$ cat config.mk
export PLATFORM = asap7
export DESIGN_NAME = bldc_pwm3_flat
export DESIGN_NICKNAME = d
export VERILOG_FILES = /design/src/rtl/bldc_pwm3_if.sv /design/src/rtl/bldc_pwm3.sv /design/src/flat_wrapper.sv
export SDC_FILE = /design/constraint.sdc
export NUM_CORES = 1
export LEC_CHECK = 0
export ABC_CLOCK_PERIOD_IN_PS = 470
export BUFFER_PORTS_ARGS = -buffer_cell BUFx2_ASAP7_75t_R
export CORE_ASPECT_RATIO = 0.75
export CORE_UTILIZATION = 40
export CORNER = TC
export DETAILED_ROUTE_END_ITERATION = 12
export HOLD_SLACK_MARGIN = 2.0
export PLACE_DENSITY = 0.63
export SETUP_SLACK_MARGIN = 15.0
export SLEW_MARGIN = 20
export SYNTH_ARGS = -nofsm -noshare
export SYNTH_HDL_FRONTEND = slang
export SYNTH_SLANG_ARGS = --single-unit
$ cat constraint.sdc
# times in ps, capacitances in fF
create_clock -name clk -period 470 [get_ports clk]
set_input_delay 117.5 -clock clk [delete_from_list [all_inputs] [get_ports clk]]
set_output_delay 117.5 -clock clk [all_outputs]
set_load 2 [all_outputs]
$ cat src/rtl/bldc_pwm3_if.sv
// Controller-side signal bundle for the three-phase PWM generator.
// master = commutation/speed controller, slave = bldc_pwm3.
interface bldc_pwm3_if #(
  parameter int unsigned CTR_LEN = 8,
  parameter int unsigned DT_LEN  = 4
);
  logic               enable;
  logic [CTR_LEN-1:0] period;
  logic [CTR_LEN-1:0] compare_a;
  logic [CTR_LEN-1:0] compare_b;
  logic [CTR_LEN-1:0] compare_c;
  logic               load;
  logic [DT_LEN-1:0]  dead_time;
  logic [2:0]         hi;
  logic [2:0]         lo;
  logic               cycle_start;

  modport master (
    output enable, period, compare_a, compare_b, compare_c, load, dead_time,
    input  hi, lo, cycle_start
  );

  modport slave (
    input  enable, period, compare_a, compare_b, compare_c, load, dead_time,
    output hi, lo, cycle_start
  );
endinterface

$ cat src/rtl/bldc_pwm3.sv
// Three-phase PWM with double-buffered compares and per-phase dead-time.
// Define PWM_CENTER_ALIGN_EN for up/down (center-aligned) counting.
module bldc_pwm3 #(
  parameter int unsigned CTR_LEN = 8,
  parameter int unsigned DT_LEN  = 4
) (
  input  logic        clk,
  input  logic        rst,
  bldc_pwm3_if.slave  bus
);

  typedef logic [CTR_LEN-1:0] ctr_t;
  typedef logic [DT_LEN-1:0]  dt_t;

  localparam ctr_t CTR_ONE = ctr_t'(1);
  localparam dt_t  DT_ONE  = dt_t'(1);

  ctr_t       cnt_q, cnt_d;
  ctr_t       pend_q [3];
  ctr_t       pend_d [3];
  ctr_t       act_q  [3];
  ctr_t       act_d  [3];
  ctr_t       cmp_in [3];
  logic       pv_q, pv_d;
  logic [2:0] raw_q, raw_d;
  logic [2:0] hi_q, hi_d;
  logic [2:0] lo_q, lo_d;
  dt_t        dt_q [3];
  dt_t        dt_d [3];
  logic       cs_q, cs_d;
  logic       boundary;

`ifdef PWM_CENTER_ALIGN_EN
  typedef enum logic {DIR_UP, DIR_DOWN} dir_e;
  dir_e dir_q, dir_d;
`endif

  assign cmp_in[0] = bus.compare_a;
  assign cmp_in[1] = bus.compare_b;
  assign cmp_in[2] = bus.compare_c;

  always_comb begin
    boundary = bus.enable && (cnt_q == '0);
    cs_d     = boundary;
    pv_d     = pv_q;
    pend_d   = pend_q;
    act_d    = act_q;
    // Transfer reads pend_q, so a load in the boundary cycle waits a full period.
    if (boundary && pv_q) begin
      act_d = pend_q;
      pv_d  = 1'b0;
    end
    if (bus.load) begin
      pend_d = cmp_in;
      pv_d   = 1'b1;
    end

`ifdef PWM_CENTER_ALIGN_EN
    dir_d = dir_q;
    if (!bus.enable || (bus.period == '0)) begin
      cnt_d = '0;
      dir_d = DIR_UP;
    end else if (cnt_q > bus.period) begin
      cnt_d = '0;
      dir_d = DIR_DOWN;
    end else if (cnt_q == '0) begin
      cnt_d = CTR_ONE;
      dir_d = DIR_UP;
    end else if (dir_q == DIR_UP) begin
      if (cnt_q == bus.period) begin
        cnt_d = cnt_q - CTR_ONE;
        dir_d = DIR_DOWN;
      end else begin
        cnt_d = cnt_q + CTR_ONE;
      end
    end else begin
      cnt_d = cnt_q - CTR_ONE;
    end
`else
    if (!bus.enable || (cnt_q >= bus.period)) cnt_d = '0;
    else                                      cnt_d = cnt_q + CTR_ONE;
`endif

    // Compare against act_d so the boundary cycle already uses the new duty.
    for (int unsigned i = 0; i < 3; i++) begin
      raw_d[i] = act_d[i] > cnt_q;
      if (!bus.enable) begin
        dt_d[i] = bus.dead_time;
        hi_d[i] = 1'b0;
        lo_d[i] = 1'b0;
      end else begin
        hi_d[i] = (dt_q[i] == '0) &&  raw_q[i];
        lo_d[i] = (dt_q[i] == '0) && !raw_q[i];
        if (raw_d[i] != raw_q[i]) dt_d[i] = bus.dead_time;
        else if (dt_q[i] != '0)   dt_d[i] = dt_q[i] - DT_ONE;
        else                      dt_d[i] = dt_q[i];
      end
    end
  end

  always_ff @(posedge clk) begin
    if (rst) begin
      cnt_q  <= '0;
      pend_q <= '{default: '0};
      act_q  <= '{default: '0};
      pv_q   <= 1'b0;
      raw_q  <= '0;
      dt_q   <= '{default: '0};
      hi_q   <= '0;
      lo_q   <= '0;
      cs_q   <= 1'b0;
`ifdef PWM_CENTER_ALIGN_EN
      dir_q  <= DIR_UP;
`endif
    end else begin
      cnt_q  <= cnt_d;
      pend_q <= pend_d;
      act_q  <= act_d;
      pv_q   <= pv_d;
      raw_q  <= raw_d;
      dt_q   <= dt_d;
      hi_q   <= hi_d;
      lo_q   <= lo_d;
      cs_q   <= cs_d;
`ifdef PWM_CENTER_ALIGN_EN
      dir_q  <= dir_d;
`endif
    end
  end

  assign bus.hi          = hi_q;
  assign bus.lo          = lo_q;
  assign bus.cycle_start = cs_q;

endmodule

$ cat src/flat_wrapper.sv
// flat-port wrapper written by rule: the top's interface ports become plain ports
module bldc_pwm3_flat 
#(
  parameter int unsigned CTR_LEN = 8,
  parameter int unsigned DT_LEN  = 4
)
  (clk, rst, bus_enable, bus_period, bus_compare_a, bus_compare_b, bus_compare_c, bus_load, bus_dead_time, bus_hi, bus_lo, bus_cycle_start);
  bldc_pwm3_if #(.CTR_LEN(CTR_LEN), .DT_LEN(DT_LEN)) bus_i ();
  input  logic clk;
  input  logic rst;
  input wire logic [$bits(bus_i.enable)-1:0] bus_enable;
  input wire logic [$bits(bus_i.period)-1:0] bus_period;
  input wire logic [$bits(bus_i.compare_a)-1:0] bus_compare_a;
  input wire logic [$bits(bus_i.compare_b)-1:0] bus_compare_b;
  input wire logic [$bits(bus_i.compare_c)-1:0] bus_compare_c;
  input wire logic [$bits(bus_i.load)-1:0] bus_load;
  input wire logic [$bits(bus_i.dead_time)-1:0] bus_dead_time;
  output wire logic [$bits(bus_i.hi)-1:0] bus_hi;
  output wire logic [$bits(bus_i.lo)-1:0] bus_lo;
  output wire logic [$bits(bus_i.cycle_start)-1:0] bus_cycle_start;
  assign bus_i.enable = bus_enable;
  assign bus_i.period = bus_period;
  assign bus_i.compare_a = bus_compare_a;
  assign bus_i.compare_b = bus_compare_b;
  assign bus_i.compare_c = bus_compare_c;
  assign bus_i.load = bus_load;
  assign bus_i.dead_time = bus_dead_time;
  assign bus_hi = bus_i.hi;
  assign bus_lo = bus_i.lo;
  assign bus_cycle_start = bus_i.cycle_start;
  bldc_pwm3 #(.CTR_LEN(CTR_LEN), .DT_LEN(DT_LEN)) u_core (.clk(clk), .rst(rst), .bus(bus_i));
endmodule
# After elaboration in Yosys (flattened, before gate mapping)
# Cells that the tools add are included.
# Widths: inputs -> output; s select.
# word_totals
reg_bits,79
inputBits,40
out_inout_bits,7
word_cells,65
# classes
n_addsub,4
magnitude_cmp,4
eq_ne,6
muxes,12
bitwise_logic,1
n_reduce_logical,23
# op_table
operator,count
$mux 4,9
$gt 8x8->1,3
$mux 24,1
$logic_not 4->1,3
$reduce_bool 4->1,3
$sub 4x1->4 const B,3
$ne 3x1->1 const B,3
$add 8x1->8 const B,1
$ge 8x8->1,1
$logic_and 1x1->1,8
$logic_not 8->1,1
$logic_not 1->1,4
$reduce_or 2->1,2
$ne 1x1->1,3
$mux 1,2
$reduce_bool 2->1,1
$logic_or 1x1->1,1
$not 1->1,1

# Logic depth before layout (Yosys ltp)
# Gate-level depths: netlist of the first run.
# logic_depth
word_depth,8
mapped_depth,11
mapped_depth_nobuf,8

# Least setup slack after synthesis of the first run
# OpenSTA, ideal clock, no wires.
# synth_timing
kind,input -> register
start,input port bus_enable
end,register u_core.dt_q[0] in the netlist's numbering
setup_time_ps,17.3
arrival_ps,443.4
setup_slack_ps,9.4
stages,10
cell_sequence,BUFx3 -> AND2x2 -> BUFx2 -> AND5x1 -> AO211x2 -> AND4x1 -> AO21x1 -> AO211x2 -> AND5x1 -> AO21x2
# synth_via
elab_chain_cells,7
elab_cells_between_ends,8
classes_between,order compare (1); eq/ne (2); mux (3); reduce/logical (2)
# synth_rtl
item,line,rtl
from (decl),flat_wrapper.sv:11,input wire logic [$bits(bus_i.enable)-1:0] bus_enable;
$logic_and 1x1->1,bldc_pwm3.sv:43,boundary = bus.enable && (cnt_q == '0);
$logic_and 1x1->1,bldc_pwm3.sv:49,if (boundary && pv_q) begin
$mux 24,bldc_pwm3.sv:49,
$gt 8x8->1,bldc_pwm3.sv:86,raw_d[i] = act_d[i] > cnt_q;
$ne 1x1->1,bldc_pwm3.sv:94,if (raw_d[i] != raw_q[i]) dt_d[i] = bus.dead_time;
$mux 4,bldc_pwm3.sv:94,
$mux 4,bldc_pwm3.sv:87,if (!bus.enable) begin
to (signal assigned),bldc_pwm3.sv:121,dt_q <= dt_d;
to (decl),bldc_pwm3.sv:28,dt_t dt_q [3];
# Parallel ways exist; a longest one is shown, timed or not.
# A chain may end at the register's enable or synchronous reset.

# Worst setup path after layout of the first run
# layout_timing
start,register u_core.cnt_q[2]
end,register u_core.dt_q[5] in the netlist's numbering
# layout_via
elab_chain_cells,8
elab_cells_between_ends,9
classes_between,order compare (1); eq/ne (2); mux (3); reduce/logical (3)
# layout_rtl
item,line,rtl
from (decl),bldc_pwm3.sv:18,"ctr_t cnt_q, cnt_d;"
from (signal assigned),bldc_pwm3.sv:116,cnt_q <= cnt_d;
$logic_not 8->1,bldc_pwm3.sv:43,
$logic_and 1x1->1,bldc_pwm3.sv:43,
$logic_and 1x1->1,bldc_pwm3.sv:49,
$mux 24,bldc_pwm3.sv:49,
$gt 8x8->1 *,bldc_pwm3.sv:86,
$ne 1x1->1 *,bldc_pwm3.sv:94,
$mux 4,bldc_pwm3.sv:94,
$mux 4,bldc_pwm3.sv:87,
# Every way passes the cells marked *; elsewhere a longest branch is shown, timed or not.

==> results of run 1 <==
[sequential cells by signal, summed over array words and instances, names as in the netlist]
register	cells
u_core.bus.lo	3
u_core.cnt_q	8
u_core.pend_q	24
u_core.bus.hi	3
u_core.raw_q	3
u_core.dt_q	12
u_core.pv_q	1
u_core.bus.cycle_start	1
u_core.act_q	24
[cells by family (layout without fill, tap and decap cells)]
group | count (synthesis) | count (layout) | share of synthesized area, %
xor gates and xnor gates | 18 | 18 | 4.15
and+or+nand+nor | 212 | 212 | 30.9
DFF | 79 | 79 | 33.1
AOI/OAI and AO/OA | 123 | 123 | 23.8
adders and majority gates | 9 | 9 | 1.70
buffers and inverters | 72 | 143 | 6.41
[critical path: stages, from the launching register on]
cell and delay, ps:
DFFHQNx1 75, AND3x1 54, BUFx3 40, AND5x1 54, AO211x2 31, AND4x2 43, AND3x1 34, OR5x1 33
AND5x1 42, AO21x2 18
[layout make-up]
cell class              instances  area share [%]
multi-input cells             362            53.0
clock inverters                 4            1.08
well taps                      84            3.08
flip-flops and latches         79            29.0
inverters                      39            2.16
repair buffers                 88            9.20
clock buffers                  12            2.51
[synth_stat cells (all sizes together)]
| cell | n | area, sq um |
|---|---|---|
| NAND2 | 46 | 4.02 |
| AND2 | 40 | 3.50 |
| AOI211 | 15 | 2.62 |
| AO32 | 2 | 0.233 |
| NOR3 | 5 | 0.802 |
| AOI22 | 3 | 0.437 |
| MAJ | 9 | 1.18 |
| OA22 | 1 | 0.146 |
| NOR2 | 3 | 0.262 |
| AO221 | 4 | 0.583 |
| AND3 | 29 | 2.54 |
| AO211 | 6 | 1.40 |
| OA221 | 1 | 0.233 |
| AND4 | 12 | 1.25 |
| OR5 | 4 | 0.467 |
| OR2 | 7 | 0.612 |
| DFFHQN | 79 | 23.0 |
| INV | 39 | 1.71 |
| AOI21 | 18 | 2.10 |
| AO21 | 20 | 1.88 |
| BUF | 33 | 2.76 |
| AO22 | 4 | 0.525 |
| OA21 | 7 | 0.714 |
| XNOR2 | 11 | 1.76 |
| OR3 | 16 | 1.40 |
| AND5 | 36 | 4.72 |
| OR4 | 6 | 0.612 |
| OAI21 | 5 | 0.583 |
| XOR2 | 7 | 1.12 |
| AOI221 | 2 | 0.408 |
| OA211 | 29 | 3.38 |
| NAND3 | 8 | 1.28 |
| OA31 | 6 | 1.31 |
[routing by layer]
metal  up-vias  GRT usage [%]  share of wire, %
M7           -              0                 0
M3         243           14.4                47
M1        2030              -                 -
M6           0              0                 0
M2        2794           17.7                44
M5           0           1.60               1.9
M4          32           2.51               7.1
[per-stage QoR]
step / worst slack (ps) / area (sq um) / hold WS [ps] / util [%] / std cells
after floorplan: 18.2 / 69.6 / 64.2 / - / 513
after global placement: 1.59 / 76.7 / 67.1 / 44.6 / 652
after detailed placement: -4.75 / 76.7 / 68.6 / 44.6 / 652
after CTS: 37.8 / 79.5 / 67.7 / 46.2 / 668
after global routing: 23.3 / 79.5 / 71.0 / 46.2 / 668
final: 29.6 / 79.5 / 67.4 / 46.2 / 668
[worst max path at each step]
stage	endpoint	slack, ps
global placement	u_core.dt_q[5]$_SDFFE_PP0P_	2
finish	u_core.dt_q[5]$_SDFFE_PP0P_	30
detailed placement	u_core.dt_q[5]$_SDFFE_PP0P_	-5
floorplan	u_core.dt_q[0]$_SDFFE_PP0P_	18
CTS	u_core.dt_q[5]$_SDFFE_PP0P_	38
global route	u_core.dt_q[5]$_SDFFE_PP0P_	23
[power by group]
group | leakage, nW | internal (mW) | switching (mW)
combinational | 48.9 | 0.139 | 0.125
sequential | 17.7 | 0.236 | 0.0255
clock | 3.36 | 0.0915 | 0.0818
==> flow_metrics.env, run 1 <==
export IMPL_slew_viol_final=0
export IMPL_worstPathRequired_ps=525
export IMPL_hp_class="flop to flop"
export IMPL_multiInputGateArea_sq_um=42.1
export IMPL_status="completed"
export IMPL_worst_slew_pin_slew_ps=194
export IMPL_ys_seq_elements=79
export IMPL_power_leakage_nw=69.9
export IMPL_crit_type="flop to flop"
export IMPL_antenna_cells=0
export IMPL_drc_errors=0
export IMPL_fin_nets=619
export IMPL_routed_via_density=7.63
export IMPL_layout_common_cells="DFFHQNx1, NAND2x1, BUFx2"
export IMPL_cts_resized=0
export IMPL_core_sq_um=172
export IMPL_regArea_sq_um=23.0
export IMPL_max_freq_ghz=2.27
export IMPL_clk_pin_slew_worst_paths_ps=29
export IMPL_grt_first_pass_wirelength_um=2260
export IMPL_initial_core_util_pct=40.5
export IMPL_worstSetupEndpointType="flop"
export IMPL_area_delta_synth_final_pct=14.2
export IMPL_netlist_area_sq_um=69.6
export IMPL_r2r_start="u_core.cnt_q[2]$_SDFF_PP0_"
export IMPL_finalWirelength_um=1390
export IMPL_layout_drive_gt1_share_pct=42.0
export IMPL_critPathMaxFanout=15
export IMPL_syn_nets=553
export IMPL_rr_worst_depth=9
export IMPL_cts_buffers=9
export IMPL_postCtsSetupBuffers=0
export IMPL_grt_start_max_net_pins=50
export IMPL_track_usage_pct=7.45
export IMPL_fp_dieW_um=17.2
export IMPL_hp_start="u_core.raw_q[0]$_SDFF_PP0_"
export IMPL_drtPass1Iterations=4
export IMPL_fillCellCount=838
export IMPL_relSlewSlack_pct=39.4
export IMPL_num_vias=5099
export IMPL_place_port_buffers=46
export IMPL_cts_root_buf="BUFx4"
export IMPL_hold_depth=1
export IMPL_die_area_sq_um=231
export IMPL_cts_hold_buf=0
export IMPL_grt_pass1_vias=4683
export IMPL_ir_drop_v=0.00306
export IMPL_yosysUniqueCellTypes=39
export IMPL_hpwlAfterDp_um=1050
export IMPL_worst_r2r_endpoint="u_core.dt_q[5]$_SDFFE_PP0P_"
export IMPL_syn_inst=513
export IMPL_hold_viol=0
export IMPL_design_power_total_mw=0.698
export IMPL_r2r_slack_ps=30
export IMPL_wl_per_cell_um=2.07
export IMPL_grt_overflow=0
export IMPL_tns_ps=0
export IMPL_cts_sinks=79
export IMPL_die_h_um=13.4
export IMPL_min_period_ps=440
export IMPL_critPathArrivalTime_ps=495
export IMPL_crit_path_start="u_core.cnt_q[2]$_SDFF_PP0_"
export IMPL_max_cap_violations=0
export IMPL_cts_buffer_depth=2
export IMPL_wl_m4_um=99
export IMPL_yosys_warnings=1
export IMPL_synth_seq_area_share_pct=33.1
export IMPL_htree_levels=3
export IMPL_min_period_over_period_pct=93.7
export IMPL_setup_violations=0
export IMPL_drt_iter0_markers=123
export IMPL_critPathLaunchType="flop"
export IMPL_power_density_nw_per_um2=8780
export IMPL_synth_avg_cell_area_sq_um=0.136
export IMPL_place_congestion=0.570
export IMPL_fp_row_count=42
export IMPL_rsz0062_at_grt="false"
export IMPL_cts_tree="done"
export IMPL_drt_m2_wl_um=613
export IMPL_hold_path_endpoint="u_core.bus.lo[0]$_SDFF_PP0_"
export IMPL_clk_latency_ps=67
export IMPL_final_common_cell="DFFHQNx1"
export IMPL_drtAntennaViolNets=0
export IMPL_ios=47
export IMPL_skew_ps=5.33
export IMPL_route_m3_wl_um=645
(Power assumes the default switching activity.)
==> run 2, diff against run 1 <==
- CTS_BUF_LIST: default -> BUFx4_ASAP7_75t_R
==> flow_metrics.env, run 2 (synthesized netlist as in run 1, its figures left out) <==
export IMPL_status="completed"
export IMPL_path_delay_family="simple AND/OR/NAND/NOR gates"
export IMPL_critPathMaxFanout=15
export IMPL_finalWirelength_um=1390
export IMPL_routed_via_density=7.58
export IMPL_cts_resized=0
export IMPL_top_layer="M5"
export IMPL_critPathArrivalTime_ps=493
export IMPL_drt_m2_wl_um=602
export IMPL_drc_errors=0
export IMPL_layout_common_cells="DFFHQNx1, NAND2x1, BUFx2"
export IMPL_max_cap_violations=0
export IMPL_slew_viol_final=0
export IMPL_fin_nets=619
export IMPL_clk_pin_slew_worst_paths_ps=29
export IMPL_drtPass1Iterations=4
export IMPL_share_comb_of_total_power_pct=40.5
export IMPL_place_port_buffers=46
export IMPL_setup_violations=0
export IMPL_max_freq_ghz=2.28
export IMPL_layout_drive_gt1_share_pct=42.0
export IMPL_min_period_ps=438
export IMPL_fp_dieW_um=17.2
export IMPL_top_regs="u_core.act_q: 24 flops, u_core.pend_q: 24 flops, u_core.dt_q: 12 flops"
export IMPL_slowest_delay_ps=74
export IMPL_critPathLaunchType="flop"
export IMPL_power_leakage_nw=68.5
export IMPL_num_vias=5064
export IMPL_hp_class="flop to flop"
export IMPL_path_buf_inv=1
export IMPL_drtAntennaViolNets=0
export IMPL_htree_levels=3
export IMPL_cts_tree="done"
export IMPL_worst_slew_pin_slew_ps=199
export IMPL_cts_hold_buf=0
export IMPL_cts_sinks=79
export IMPL_wl_m4_um=106
export IMPL_worstPathRequired_ps=525
export IMPL_power_density_nw_per_um2=8270
export IMPL_hold_slack_ps=67.6
export IMPL_cts_buffer_depth=2
export IMPL_preCtsSetupSlack_ps=-4.75
export IMPL_worstSetupEndpointType="flop"
export IMPL_min_period_over_period_pct=93.3
export IMPL_grt_start_max_net_pins=50
export IMPL_crit_type="flop to flop"
export IMPL_wl_per_cell_um=2.08
export IMPL_grt_pass1_vias=4688
export IMPL_final_common_cell="DFFHQNx1"
export IMPL_postCtsSetupBuffers=0
export IMPL_track_usage_pct=7.48
export IMPL_fin_ws_ps=31.7
export IMPL_relSlewSlack_pct=37.9
export IMPL_cts_root_buf="BUFx4"
export IMPL_clkPwrFrac_pct=19.3
export IMPL_core_sq_um=172
export IMPL_die_h_um=13.4
export IMPL_cts_buffers=9
export IMPL_skew_ps=5.00
export IMPL_hpwlAfterDp_um=1050
export IMPL_area_delta_synth_final_pct=13.0
export IMPL_grt_first_pass_wirelength_um=2260
export IMPL_ios=47
export IMPL_route_m3_wl_um=650
export IMPL_grt_overflow=0
export IMPL_hold_viol=0
export IMPL_ir_drop_v=0.00301
export IMPL_p_seq_share_pct=40.3
export IMPL_initial_core_util_pct=40.5
export IMPL_drt_iter0_markers=121
export IMPL_swShare_pct=35.7
export IMPL_fp_row_count=42
export IMPL_antenna_cells=0
export IMPL_critPathSlowestCell="DFFHQNx1"
export IMPL_p_sw_mw=0.232
export IMPL_internal_power_mw=0.418
export IMPL_die_area_sq_um=231
export IMPL_clk_latency_ps=67
export IMPL_crit_chain="AND3x1 > BUFx3 > AND5x1 > AO211x2 > AND4x2 > AND3x1 > OR5x1 > AND5x1 > AO21x2"
export IMPL_rsz0062_at_grt="false"
export IMPL_place_congestion=0.570
run 2: changes by cell type in the layout (fill, tap and decap cells not counted), sizes merged:
cell / delta
BUF: -3
INV: +3
run 2: worst paths after layout:
kind,start,end,slack (ps),cells past startpoint
hold reg to reg,u_core.raw_q[0]$_SDFF_PP0_,u_core.bus.lo[0]$_SDFF_PP0_,68,1
hold / removal,u_core.raw_q[0]$_SDFF_PP0_,u_core.bus.lo[0]$_SDFF_PP0_,68,1
setup / recovery,u_core.cnt_q[2]$_SDFF_PP0_,u_core.dt_q[5]$_SDFFE_PP0P_,32,9
setup reg to reg,u_core.cnt_q[2]$_SDFF_PP0_,u_core.dt_q[5]$_SDFFE_PP0P_,32,9
run 2: power groups by stage:
stage          combinational [mW]  clock [mW]  sequential, mW
6_report                    0.263       0.125           0.262
5_1_grt                     0.275       0.133           0.264
4_1_cts                     0.262       0.126           0.262
3_5_place_dp                0.262           0           0.271
3_3_place_gp                0.258           0           0.270
2_1_floorplan               0.218           0           0.267
run 2: layout make-up:
type	instances	area, sq um
Fill cell	842	93.4
Multi-Input combinational cell	362	42.1
Sequential cell	79	23.0
Timing Repair Buffer	88	7.32
Tap cell	84	2.45
Inverter	39	1.72
Clock inverter	7	1.09
Clock buffer	9	0.919
run 2: stage by stage:
step	power [mW]	area (sq um)	cells	TNS (ps)	utilization [%]
after floorplan	0.485	69.6	513	0	-
after global placement	0.528	76.7	652	0	44.6
after detailed placement	0.532	76.7	652	-17.6	44.6
after CTS	0.651	78.7	668	0	45.7
after global routing	0.672	78.7	668	0	45.7
final	0.650	78.7	668	0	45.7
run 2: worst register-to-register path, stage by stage, from the launching register on:
cell	delay, ps
DFFHQNx1	74
AND3x1	54
BUFx3	40
AND5x1	55
AO211x2	31
AND4x2	43
AND3x1	35
OR5x1	33
AND5x1	42
AO21x2	18
run 2: metal layers:
layer / GRT usage (%) / vias up
M1: - / 2030
M2: 17.7 / 2766
M3: 14.4 / 233
M4: 2.51 / 35
M5: 1.82 / 0
M6: 0 / 0
M7: 0 / -
